**config.mk**
```make
export PLATFORM = asap7
export DESIGN_NAME = alu_issue
export DESIGN_NICKNAME = d
export VERILOG_FILES = /design/src/rtl/alu_pkg.sv /design/src/rtl/alu_decode.sv /design/src/rtl/alu_issue.sv
export SDC_FILE = /design/constraint.sdc
export NUM_CORES = 1
export LEC_CHECK = 0
export ABC_AREA = 1
export BUFFER_PORTS_ARGS = -buffer_cell BUFx2_ASAP7_75t_R
export CAP_MARGIN = 20
export CORE_ASPECT_RATIO = 2
export CORE_UTILIZATION = 35
export CORNER = TC
export DETAILED_ROUTE_END_ITERATION = 8
export PLACE_DENSITY = 0.68
export REMOVE_ABC_BUFFERS = 1
export SLEW_MARGIN = 40
export SYNTH_ARGS = -nofsm -noshare
export SYNTH_HDL_FRONTEND = slang
export SYNTH_HIERARCHICAL = 1
export SYNTH_MINIMUM_KEEP_SIZE = 0
export SYNTH_SLANG_ARGS = --single-unit
```
**constraint.sdc**
```tcl
# times in ps, capacitances in fF
create_clock -name clk -period 361 [get_ports clk]
set_clock_uncertainty 15 [all_clocks]
set_input_delay 72.2 -clock clk [delete_from_list [all_inputs] [get_ports clk]]
set_output_delay 72.2 -clock clk [all_outputs]
set_load 2 [all_outputs]
```
**src/rtl/alu_pkg.sv**
```systemverilog
// Shared ALU definitions: datapath widths, ALU operation codes and the
// RV32I major opcodes used by the issue stage and the ALU itself.
package alu_pkg;

  localparam int XLEN         = 32;
  localparam int ALU_OP_WIDTH = 4;

  // ALU operation encoding seen by the execute stage
  typedef enum logic [ALU_OP_WIDTH-1:0] {
    ALU_ADD  = 4'd0,
    ALU_SLL  = 4'd1,
    ALU_XOR  = 4'd2,
    ALU_OR   = 4'd3,
    ALU_AND  = 4'd4,
    ALU_SRL  = 4'd5,
    ALU_SEQ  = 4'd6,
    ALU_SNE  = 4'd7,
    ALU_SUB  = 4'd8,
    ALU_SRA  = 4'd9,
    ALU_SLT  = 4'd10,
    ALU_SGE  = 4'd11,
    ALU_SLTU = 4'd12,
    ALU_SGEU = 4'd13
  } alu_op_e;

  // RV32I major opcodes (instr[6:0], including the 2'b11 length bits)
  localparam logic [6:0] OPC_OP     = 7'b0110011;
  localparam logic [6:0] OPC_OP_IMM = 7'b0010011;
  localparam logic [6:0] OPC_LUI    = 7'b0110111;
  localparam logic [6:0] OPC_AUIPC  = 7'b0010111;
  localparam logic [6:0] OPC_BRANCH = 7'b1100011;
  localparam logic [6:0] OPC_LOAD   = 7'b0000011;
  localparam logic [6:0] OPC_STORE  = 7'b0100011;
  localparam logic [6:0] OPC_JAL    = 7'b1101111;
  localparam logic [6:0] OPC_JALR   = 7'b1100111;

  localparam logic [6:0] FUNCT7_BASE = 7'b0000000;
  localparam logic [6:0] FUNCT7_ALT  = 7'b0100000;

  // Sign-extend a 12-bit immediate to XLEN
  function automatic logic [XLEN-1:0] sext12(input logic [11:0] imm);
    return {{(XLEN-12){imm[11]}}, imm};
  endfunction

endpackage

```
**src/rtl/alu_decode.sv**
```systemverilog
// Combinational RV32I decode for the ALU issue stage: picks the ALU
// operation, the A/B operands and the destination register, and flags
// encodings the ALU path cannot execute.
module alu_decode
  import alu_pkg::*;
(
  input  logic [31:0]             instr,
  input  logic [XLEN-1:0]         pc,
  input  logic [XLEN-1:0]         rs1,
  input  logic [XLEN-1:0]         rs2,
  output logic [ALU_OP_WIDTH-1:0] op,
  output logic [XLEN-1:0]         a,
  output logic [XLEN-1:0]         b,
  output logic [4:0]              rd,
  output logic                    illegal
);

  logic [6:0]      opcode;
  logic [2:0]      funct3;
  logic [6:0]      funct7;
  logic [XLEN-1:0] imm_i;
  logic [XLEN-1:0] imm_s;
  logic [XLEN-1:0] imm_u;
  logic [XLEN-1:0] shamt;

  assign opcode = instr[6:0];
  assign funct3 = instr[14:12];
  assign funct7 = instr[31:25];
  assign imm_i  = sext12(instr[31:20]);
  assign imm_s  = sext12({instr[31:25], instr[11:7]});
  assign imm_u  = {instr[31:12], 12'b0};
  assign shamt  = {{(XLEN-5){1'b0}}, instr[24:20]};

  // The rs1 index field is resolved by the register file upstream
  logic unused_rs1_field;
  assign unused_rs1_field = ^instr[19:15];

  // Decode operation and operands; an illegal encoding collapses to ADD 0,0
  always_comb begin
    logic [ALU_OP_WIDTH-1:0] op_next;
    logic [XLEN-1:0]         a_next;
    logic [XLEN-1:0]         b_next;
    logic [4:0]              rd_next;
    logic                    ill_next;

    op_next  = ALU_ADD;
    a_next   = '0;
    b_next   = '0;
    rd_next  = instr[11:7];
    ill_next = 1'b0;

    unique case (opcode)
      OPC_OP: begin
        a_next = rs1;
        b_next = rs2;
        if (funct7 == FUNCT7_BASE) begin
          unique case (funct3)
            3'b000: op_next = ALU_ADD;
            3'b001: op_next = ALU_SLL;
            3'b010: op_next = ALU_SLT;
            3'b011: op_next = ALU_SLTU;
            3'b100: op_next = ALU_XOR;
            3'b101: op_next = ALU_SRL;
            3'b110: op_next = ALU_OR;
            default: op_next = ALU_AND;
          endcase
        end else if (funct7 == FUNCT7_ALT) begin
          // only ADD and SRL have an alternate form
          if (funct3 == 3'b000)      op_next = ALU_SUB;
          else if (funct3 == 3'b101) op_next = ALU_SRA;
          else                       ill_next = 1'b1;
        end else begin
          ill_next = 1'b1;
        end
      end

      OPC_OP_IMM: begin
        a_next = rs1;
        b_next = imm_i;
        unique case (funct3)
          3'b000: op_next = ALU_ADD;
          3'b001: begin
            b_next  = shamt;
            op_next = ALU_SLL;
            if (funct7 != FUNCT7_BASE) ill_next = 1'b1;
          end
          3'b010: op_next = ALU_SLT;
          3'b011: op_next = ALU_SLTU;
          3'b100: op_next = ALU_XOR;
          3'b101: begin
            b_next = shamt;
            if (funct7 == FUNCT7_BASE)     op_next = ALU_SRL;
            else if (funct7 == FUNCT7_ALT) op_next = ALU_SRA;
            else                           ill_next = 1'b1;
          end
          3'b110: op_next = ALU_OR;
          default: op_next = ALU_AND;
        endcase
      end

      OPC_LUI: begin
        a_next = '0;
        b_next = imm_u;
      end

      OPC_AUIPC: begin
        a_next = pc;
        b_next = imm_u;
      end

      OPC_BRANCH: begin
        a_next  = rs1;
        b_next  = rs2;
        rd_next = 5'd0;
        unique case (funct3)
          3'b000: op_next = ALU_SEQ;
          3'b001: op_next = ALU_SNE;
          3'b100: op_next = ALU_SLT;
          3'b101: op_next = ALU_SGE;
          3'b110: op_next = ALU_SLTU;
          3'b111: op_next = ALU_SGEU;
          default: ill_next = 1'b1;
        endcase
      end

      OPC_LOAD: begin
        a_next = rs1;
        b_next = imm_i;
      end

      OPC_STORE: begin
        a_next  = rs1;
        b_next  = imm_s;
        rd_next = 5'd0;
      end

      OPC_JAL: begin
        // ALU produces the link value pc+4
        a_next = pc;
        b_next = XLEN'(4);
      end

      OPC_JALR: begin
        a_next = pc;
        b_next = XLEN'(4);
        if (funct3 != 3'b000) ill_next = 1'b1;
      end

      default: ill_next = 1'b1;
    endcase

    if (ill_next) begin
      op_next = ALU_ADD;
      a_next  = '0;
      b_next  = '0;
      rd_next = 5'd0;
    end

    op      = op_next;
    a       = a_next;
    b       = b_next;
    rd      = rd_next;
    illegal = ill_next;
  end

endmodule

```
**src/rtl/alu_issue.sv**
```systemverilog
// ALU issue stage: one valid/ready pipeline register in front of the ALU,
// loaded from the combinational decoder. Flush kills the held entry and
// blocks acceptance in the same cycle.
module alu_issue
  import alu_pkg::*;
(
  input  logic                    clk,
  input  logic                    rst_n,
  input  logic                    flush,
  input  logic                    in_valid,
  output logic                    in_ready,
  input  logic [31:0]             in_instr,
  input  logic [XLEN-1:0]         in_pc,
  input  logic [XLEN-1:0]         in_rs1,
  input  logic [XLEN-1:0]         in_rs2,
  output logic                    out_valid,
  input  logic                    out_ready,
  output logic [ALU_OP_WIDTH-1:0] out_op,
  output logic [XLEN-1:0]         out_a,
  output logic [XLEN-1:0]         out_b,
  output logic [4:0]              out_rd,
  output logic                    out_illegal
);

  logic [ALU_OP_WIDTH-1:0] dec_op;
  logic [XLEN-1:0]         dec_a;
  logic [XLEN-1:0]         dec_b;
  logic [4:0]              dec_rd;
  logic                    dec_illegal;

  logic                    valid_reg;
  logic [ALU_OP_WIDTH-1:0] op_reg;
  logic [XLEN-1:0]         a_reg;
  logic [XLEN-1:0]         b_reg;
  logic [4:0]              rd_reg;
  logic                    illegal_reg;
  logic                    accept;

  alu_decode u_decode (
    .instr   (in_instr),
    .pc      (in_pc),
    .rs1     (in_rs1),
    .rs2     (in_rs2),
    .op      (dec_op),
    .a       (dec_a),
    .b       (dec_b),
    .rd      (dec_rd),
    .illegal (dec_illegal)
  );

  // The slot is free when empty or draining this cycle; flush overrides
  assign in_ready = !flush && (!valid_reg || out_ready);
  assign accept   = in_valid && in_ready;

  // Valid flag: flush wins, then accept refills, then a transfer empties
  always_ff @(posedge clk or negedge rst_n) begin
    if (!rst_n) begin
      valid_reg <= 1'b0;
    end else if (flush) begin
      valid_reg <= 1'b0;
    end else if (accept) begin
      valid_reg <= 1'b1;
    end else if (out_ready) begin
      valid_reg <= 1'b0;
    end
  end

  // Payload loads only on accept and otherwise holds its last value
  always_ff @(posedge clk or negedge rst_n) begin
    if (!rst_n) begin
      op_reg      <= '0;
      a_reg       <= '0;
      b_reg       <= '0;
      rd_reg      <= '0;
      illegal_reg <= 1'b0;
    end else if (accept) begin
      op_reg      <= dec_op;
      a_reg       <= dec_a;
      b_reg       <= dec_b;
      rd_reg      <= dec_rd;
      illegal_reg <= dec_illegal;
    end
  end

  assign out_valid   = valid_reg;
  assign out_op      = op_reg;
  assign out_a       = a_reg;
  assign out_b       = b_reg;
  assign out_rd      = rd_reg;
  assign out_illegal = illegal_reg;

endmodule

```
==> summary.md, run 1 <==
| Metric | Value |
|---|---|
| Core Region | `roughly 310 µm²` |
| CP Data Required Time | `approximately 380 ps` |
| GPL Wtd Cong | `between 0.5 and 0.6` |
| Netlist Area Pre-Place | `approximately 110 µm²` |
| Total track usage | `under 10%` |
| Crit path from | `in_instr[4]` |
| Worst-path clk slew | `16 ps` |
| # diodes | `0` |
| RSZ-0062 raised after global routing | `no` |
| Die width | `14.5 µm` |
| Worst R2R End | `out_a[3]` |
| TritonRoute pass-1 iters | `3` |
| H-tree depth | `3` |
| Remaining global-route overflow | `0` |
| Max-cap check violation count | `0` |
| CTS Hold Bufs | `0` |
| Wire per inst | `around 2.1 µm` |
| Fin. Hold Viols | `0` |
| Pleak | `101 nW` |
| R2R Setup Slk | `approximately 67 ps` |
| Area delta synth->final | `26.1%` |
| Place WS | `-15.3 ps` |
| CTS buffer count | `9` |
| Max Root-Sink Buffers | `2` |
| # IOs | `between 200 and 250` |
| Die Ht | `between 20 and 30 µm` |
| Netlist cell types | `28` |
| Worst setup EP type | `flop` |
| Ys flop type | `DFFASRHQNx1` |
| Clk root buf | `BUFx8` |
| Yosys warns | `33` |
| CTS tree | `done` |
| Hpwl dp | `between 2 and 2.5 mm` |
| Register bit total from synthesis | `75` |
| Final count of negative-setup-slack endpoints | `0` |
| CTS sink count | `between 70 and 80` |
| Critical Path Fanout Max | `11` |
| R2R cell count | `4` |
| Mapped Avg Cell Area | `around 0.13 µm²` |
| Power Total | `0.785 mW` |
| Max IR drop VDD | `roughly 1.8 mV` |
| Final setup margin | `43.0 ps` |
| Fmax | `about 3100 MHz` |
| Vias in the first global route | `roughly 8200` |
| Worst skew pair latency | `roughly 57 ps` |
| Port buffer count | `between 200 and 250` |
| Die area | `about 390 µm²` |
| Ratio of cells with drive above 1 in the final layout | `roughly 34%` |
| Ys async rst share | `100%` |
| Slew HR | `42.1%` |
| Slew Limit Fails | `0` |
| Status | `complete, no violations` |
| Filler Cells Inserted | `1623` |
| First-pass GRT wire length | `~4.3 mm` |
| Post-CTS setup buffers | `0` |
| Routed Antenna Nets | `0` |
| Nets | `1277` |
| # resized after CTS | `0` |
| Via/cell ratio | `around 6` |
| Cell Count, Final, Fillers Out | `roughly 1300` |
| Pin count of the biggest net entering global routing | `69` |
| Hold crit path type | `in -> async` |
| RR Startpoint | `out_valid` |
| Register area share after synthesis | `25.9%` |
| Drt initial violations | `95` |
| Num rows | `between 90 and 100` |
| Startpoint types | `input pin` |
| Min Tclk post-route | `between 300 and 400 ps` |
| Cells after DPL | `between 1000 and 1500` |
| Final period util | `~88%` |
| WP data arrival | `about 340 ps` |
| Routed wire length | `2.77 mm` |
| Via count | `about 8000` |
| Crit path kind | `in -> reg` |
| Post-Synthesis Cells | `832` |
| Power per cell area | `~5700 mW/mm²` |
| Initial Util | `35.5%` |
| Slew @ Worst Pin | `about 190 ps` |
| Drt drc | `0` |
| WHS | `between 9 and 10 ps` |
[stage by stage]
step	utilization (%)	setup TNS, ps	instance area, µm²
after global placement	44.0	-708	136
after global routing	44.7	0	139
after CTS	44.7	0	139
final	44.7	0	139
after detailed placement	44.0	-729	136
after floorplan	-	-26884	106
[cell usage after synthesis, drive strengths merged, types with 2 or more instances]
library cell	instances	area [µm²]
INV	141	6.27
NAND2	56	5.02
DFFASRHQN	75	28.4
NAND3	6	0.962
NOR3	153	24.5
OA21	3	0.306
AO21	7	0.612
AOI21	152	17.7
OAI21	25	2.92
AND2	16	1.40
BUF	66	7.04
OR3	2	0.175
AND3	4	0.350
NOR2	122	13.7
[report_power, final]
group          switching [mW]  internal (mW)
logic                   0.194          0.121
clock network          0.0980          0.116
registers             0.00997          0.246
total                   0.302          0.483
[cell type report]
class	instances	area, µm²	area share [%]
tie	75	3.28	2.37
timing repair buffer	293	24.8	17.9
clock buffer	12	2.10	1.51
tap	184	5.37	3.87
clock inverter	3	0.262	0.189
sequential	75	28.4	20.5
inverter	141	6.30	4.54
multi-input combinational	549	68.1	49.1
[routing by layer]
layer	up-vias	global-route usage (%)	routed length, µm
M3	398	20.1	1520
M6	0	0	0
M7	-	0	0
M4	110	2.53	201
M2	4401	16.9	920
M1	3195	-	-
M5	0	3.09	125
[flip-flops by register name, indices dropped and copies added (netlist names)]
name,cells
out_valid,1
out_b,32
out_a,32
out_rd,5
out_illegal,1
out_op,4
[kinds of logic after synthesis]
family | share of synthesized area, %
simple gates | 42.1
buf+inv | 12.1
compound gates | 19.9
flops | 25.9
other cells | 0.0398
[critical path, cell delays in order]
cell     delay [ps]
BUFx2            17
INVx1            18
NOR2x1           19
NAND2x1          20
NOR2x2           17
NAND2x1          15
NOR2x1           13
NOR2x1           19
NAND2x1          14
BUFx6f           25
BUFx6f           28
NOR3x1           19
NOR3x1           23
NOR2x2           14
[worst max-delay path by stage]
stage                  endpoint  slack [ps]  cells past startpoint
floorplan           out_illegal        -386                     10
global placement      out_b[12]         -14                     14
detailed placement    out_a[10]         -15                     14
CTS                   out_b[10]          48                     14
global route           out_a[8]          32                     11
finish                out_b[10]          43                     14
[layout by cell type, fill, tap and decap left out, types with 16 or more instances in the layout]
cell type    netlist  layout
AND2x2            16      16
AOI21x1          152     152
BUFx2             27     207
BUFx3             21      55
BUFx6f             4      29
DFFASRHQNx1       75      75
INVx1            137     136
NAND2x1           54      54
NOR2x1            70      70
NOR2x2            52      52
NOR3x1           153     153
OAI21x1           25      25
TIEHIx1            1      75
(Power assumes the default switching activity.)
==> run 2: changes to the inputs <==
--- a/config.mk
+++ b/config.mk
@@ -12,11 +12,9 @@
 export CORE_UTILIZATION = 35
 export CORNER = TC
 export DETAILED_ROUTE_END_ITERATION = 8
-export PLACE_DENSITY = 0.68
+export PLACE_DENSITY = 0.71
 export REMOVE_ABC_BUFFERS = 1
 export SLEW_MARGIN = 40
 export SYNTH_ARGS = -nofsm -noshare
 export SYNTH_HDL_FRONTEND = slang
-export SYNTH_HIERARCHICAL = 1
-export SYNTH_MINIMUM_KEEP_SIZE = 0
 export SYNTH_SLANG_ARGS = --single-unit
==> run 2 against run 1 <==
  * Sequential share of layout area grew 9.0 points
  * Utilization grew 1.8 points
  * Register-to-register slack lost 2 ps
==> summary.md, run 2 <==
| Metric | Value |
|---|---|
| CTS tree | `done` |
| Most numerous cell on the critical path | `NOR2x1` |
| Area contributors post-synth | `DFFASRHQNx1 (39%), OAI21x1 (12%), NAND2x1 (11%)` |
| TritonRoute pass-1 iters | `2` |
| Port buffer count | `between 200 and 250` |
| Hpwl dp | `1.59 mm` |
| Cells along the critical path | `NOR2x1, NOR2x1, NAND2x1, AOI21x1, NAND2x1, NOR2x1, NAND2x2, BUFx6f, OAI21x1` |
| Yosys warns | `1` |
| Hold crit path type | `in -> reg` |
| Slew HR | `67.5%` |
| Status | `complete, no violations` |
| Pin count of the biggest net entering global routing | `35` |
| Most frequent cells in the layout | `BUFx2 (212), NAND2x1 (96), INVx1 (88), DFFASRHQNx1 (75), TIEHIx1 (75)` |
| Worst Path Buf+Inv | `1` |
| Drt drc | `0` |
| Post-Synthesis Cells | `536` |
| Multi-input logic area | `between 30 and 40 µm²` |
| CTS sink count | `75` |
| Nets | `roughly 950` |
| Drt initial violations | `92` |
| Worst skew pair latency | `roughly 63 ps` |
| Power per cell area | `around 3900 mW/mm²` |
| Slowest cell on crit path | `DFFASRHQNx1` |
| WP data arrival | `between 300 and 400 ps` |
| Netlist cell types | `32` |
| Power Total | `0.374 mW` |
| Final period util | `between 80% and 90%` |
| Area delta synth->final | `30.8%` |
| Top Family by Delay on Critical Path | `simple AND/OR/NAND/NOR gates` |
| First-pass GRT wire length | `2.98 mm` |
| Mapped Avg Cell Area | `approximately 0.14 µm²` |
| Remaining global-route overflow | `0` |
| Critical Path Fanout Max | `23` |
| # IOs | `approximately 210` |
| Via/cell ratio | `5.89` |
| Worst-path clk slew | `about 23 ps` |
| Max-cap check violation count | `0` |
| Clk root buf | `BUFx4` |
| Via count | `~5700` |
| Max Root-Sink Buffers | `2` |
| Yosys top cell area share | `about two fifths` |
| Core Region | `207 µm²` |
| Cell taking the most area after synthesis | `DFFASRHQNx1` |
| CTS buffer count | `9` |
| Register bit total from synthesis | `between 70 and 80` |
| Pleak | `approximately 77 nW` |
| Num rows | `between 70 and 80` |
| Ys flop type | `DFFASRHQNx1` |
| Ratio of cells with drive above 1 in the final layout | `about 34%` |
| Slew Limit Fails | `0` |
| Filler Cells Inserted | `1187` |
| Register area share after synthesis | `around 39%` |
| Routed wire length | `1.93 mm` |
| Total track usage | `~8.7%` |
| Flip-flop and latch area | `~28 µm²` |
| Ys async rst share | `between 90% and 100%` |
| Startpoint types | `flop` |
| Fin. Hold Viols | `0` |
| Min Tclk post-route | `296 ps` |
| CP Data Required Time | `approximately 390 ps` |
| Cells after DPL | `956` |
| Slew @ Worst Pin | `104 ps` |
| RSZ-0062 raised after global routing | `no` |
| Netlist Area Pre-Place | `73.6 µm²` |
| Routed Antenna Nets | `0` |
| Fmax | `3380 MHz` |
| Count leader, synth | `NAND2x1` |
| Setup total negative slack | `0 ps` |
| Worst setup EP type | `flop` |
| # diodes | `0` |
| Crit path kind | `reg -> reg` |
| Final count of negative-setup-slack endpoints | `0` |
| Vias in the first global route | `roughly 5900` |
| GPL Wtd Cong | `0.543` |
| Wire per inst | `around 2 µm` |
| Post-CTS setup buffers | `0` |
| Max IR drop VDD | `approximately 1.4 mV` |
| Util after Layout | `between 40% and 50%` |
| Post-synth top cells | `NAND2x1 (96), INVx1 (88), DFFASRHQNx1 (75)` |
| Slowest stage delay, CP | `~63 ps` |
| Initial Util | `a little over a third` |
| Cell Count, Final, Fillers Out | `just under 1000` |
| Die width | `approximately 12 µm` |
| Die Ht | `approximately 23 µm` |
| Most common cell after layout, fill and taps aside | `BUFx2` |
| H-tree depth | `3` |
| Die area | `276 µm²` |
## run 2: cell types whose count changed after synthesis, sizes merged, moves of 6 or more
cell	delta
INV	-49
BUF	-31
AOI22	+41
OAI21	+48
AND2	-6
NOR2	-77
NAND2	+44
AO22	+20
AOI21	-141
NOR3	-149
## run 2: kinds of logic (layout without fill, tap and decap cells)
kind of cell,Yosys count,in the layout,synth area share (%)
and+or+nand+nor,172,172,22.4
buffers and inverters,127,337,11.2
DFF,75,75,38.6
other,1,75,0.0594
AOI/OAI and AO/OA,161,161,27.7
## run 2: worst paths after layout
| path | start | endpoint | slack [ps] | depth (start not counted) |
|---|---|---|---|---|
| max reg2reg | out_valid | out_a[26] | 65 | 9 |
| min reg2reg | out_op[1] | out_op[1] | 44 | 1 |
| min in group asynchronous | rst_n | out_b[17] | 18 | 2 |
| min | in_rs2[9] | out_b[9] | 12 | 3 |
| max | out_valid | out_a[26] | 65 | 9 |
| max in group asynchronous | rst_n | out_b[20] | 217 | 3 |
## run 2: power by group
group	leakage [nW]	internal [mW]	switching, mW
Combinational	64.7	0.0363	0.0554
Sequential	10.7	0.141	0.00161
Clock	1.52	0.0622	0.0778
Total	76.9	0.239	0.135
## run 2: per-stage QoR
| step | worst slack (ps) | hold slack (ps) | instance area [µm²] |
|---|---|---|---|
| 3_3_place_gp | 24.1 | 44.6 | 94.9 |
| 5_1_grt | 51.1 | 6.48 | 96.3 |
| 6_report | 65.3 | 12.1 | 96.3 |
| 3_5_place_dp | 19.6 | 44.0 | 94.9 |
| 2_1_floorplan | -362 | 36.0 | 72.8 |
| 4_1_cts | 66.2 | 2.00 | 96.2 |
## run 2: cell type report
class	count	share of cell area [%]
flip-flops and latches	75	29.5
repair buffers	232	18.5
multi-input cells	333	38.3
clock buffers	13	1.36
well taps	150	4.54
inverters	92	4.32
tie cells	75	3.41
## run 2: worst reg2reg max path: stages (launching register included)
cell	delay, ps
DFFASRHQNx1	63
NOR2x1	20
NOR2x1	17
NAND2x1	23
AOI21x1	23
NAND2x1	12
NOR2x1	22
NAND2x2	19
BUFx6f	32
OAI21x1	29
## run 2: per-layer routing
metal  wire length, µm  share of wire (%)  up-vias  global-route usage, %
M4                 127                6.6      132                   2.02
M5                 127                6.6        0                   3.81
M2                 589                 31     3037                   15.7
M1                   -                  -     2215                      -
M3                1090                 56      331                   20.3
M7                   0                  0        -                      0
M6                   0                  0        0                      0
## run 2: what timing repair did
action | CTS | global route
hold buffers | 0 | 1
gates resized for setup | 0 | 0
hold endpoints to repair | 0 | 4
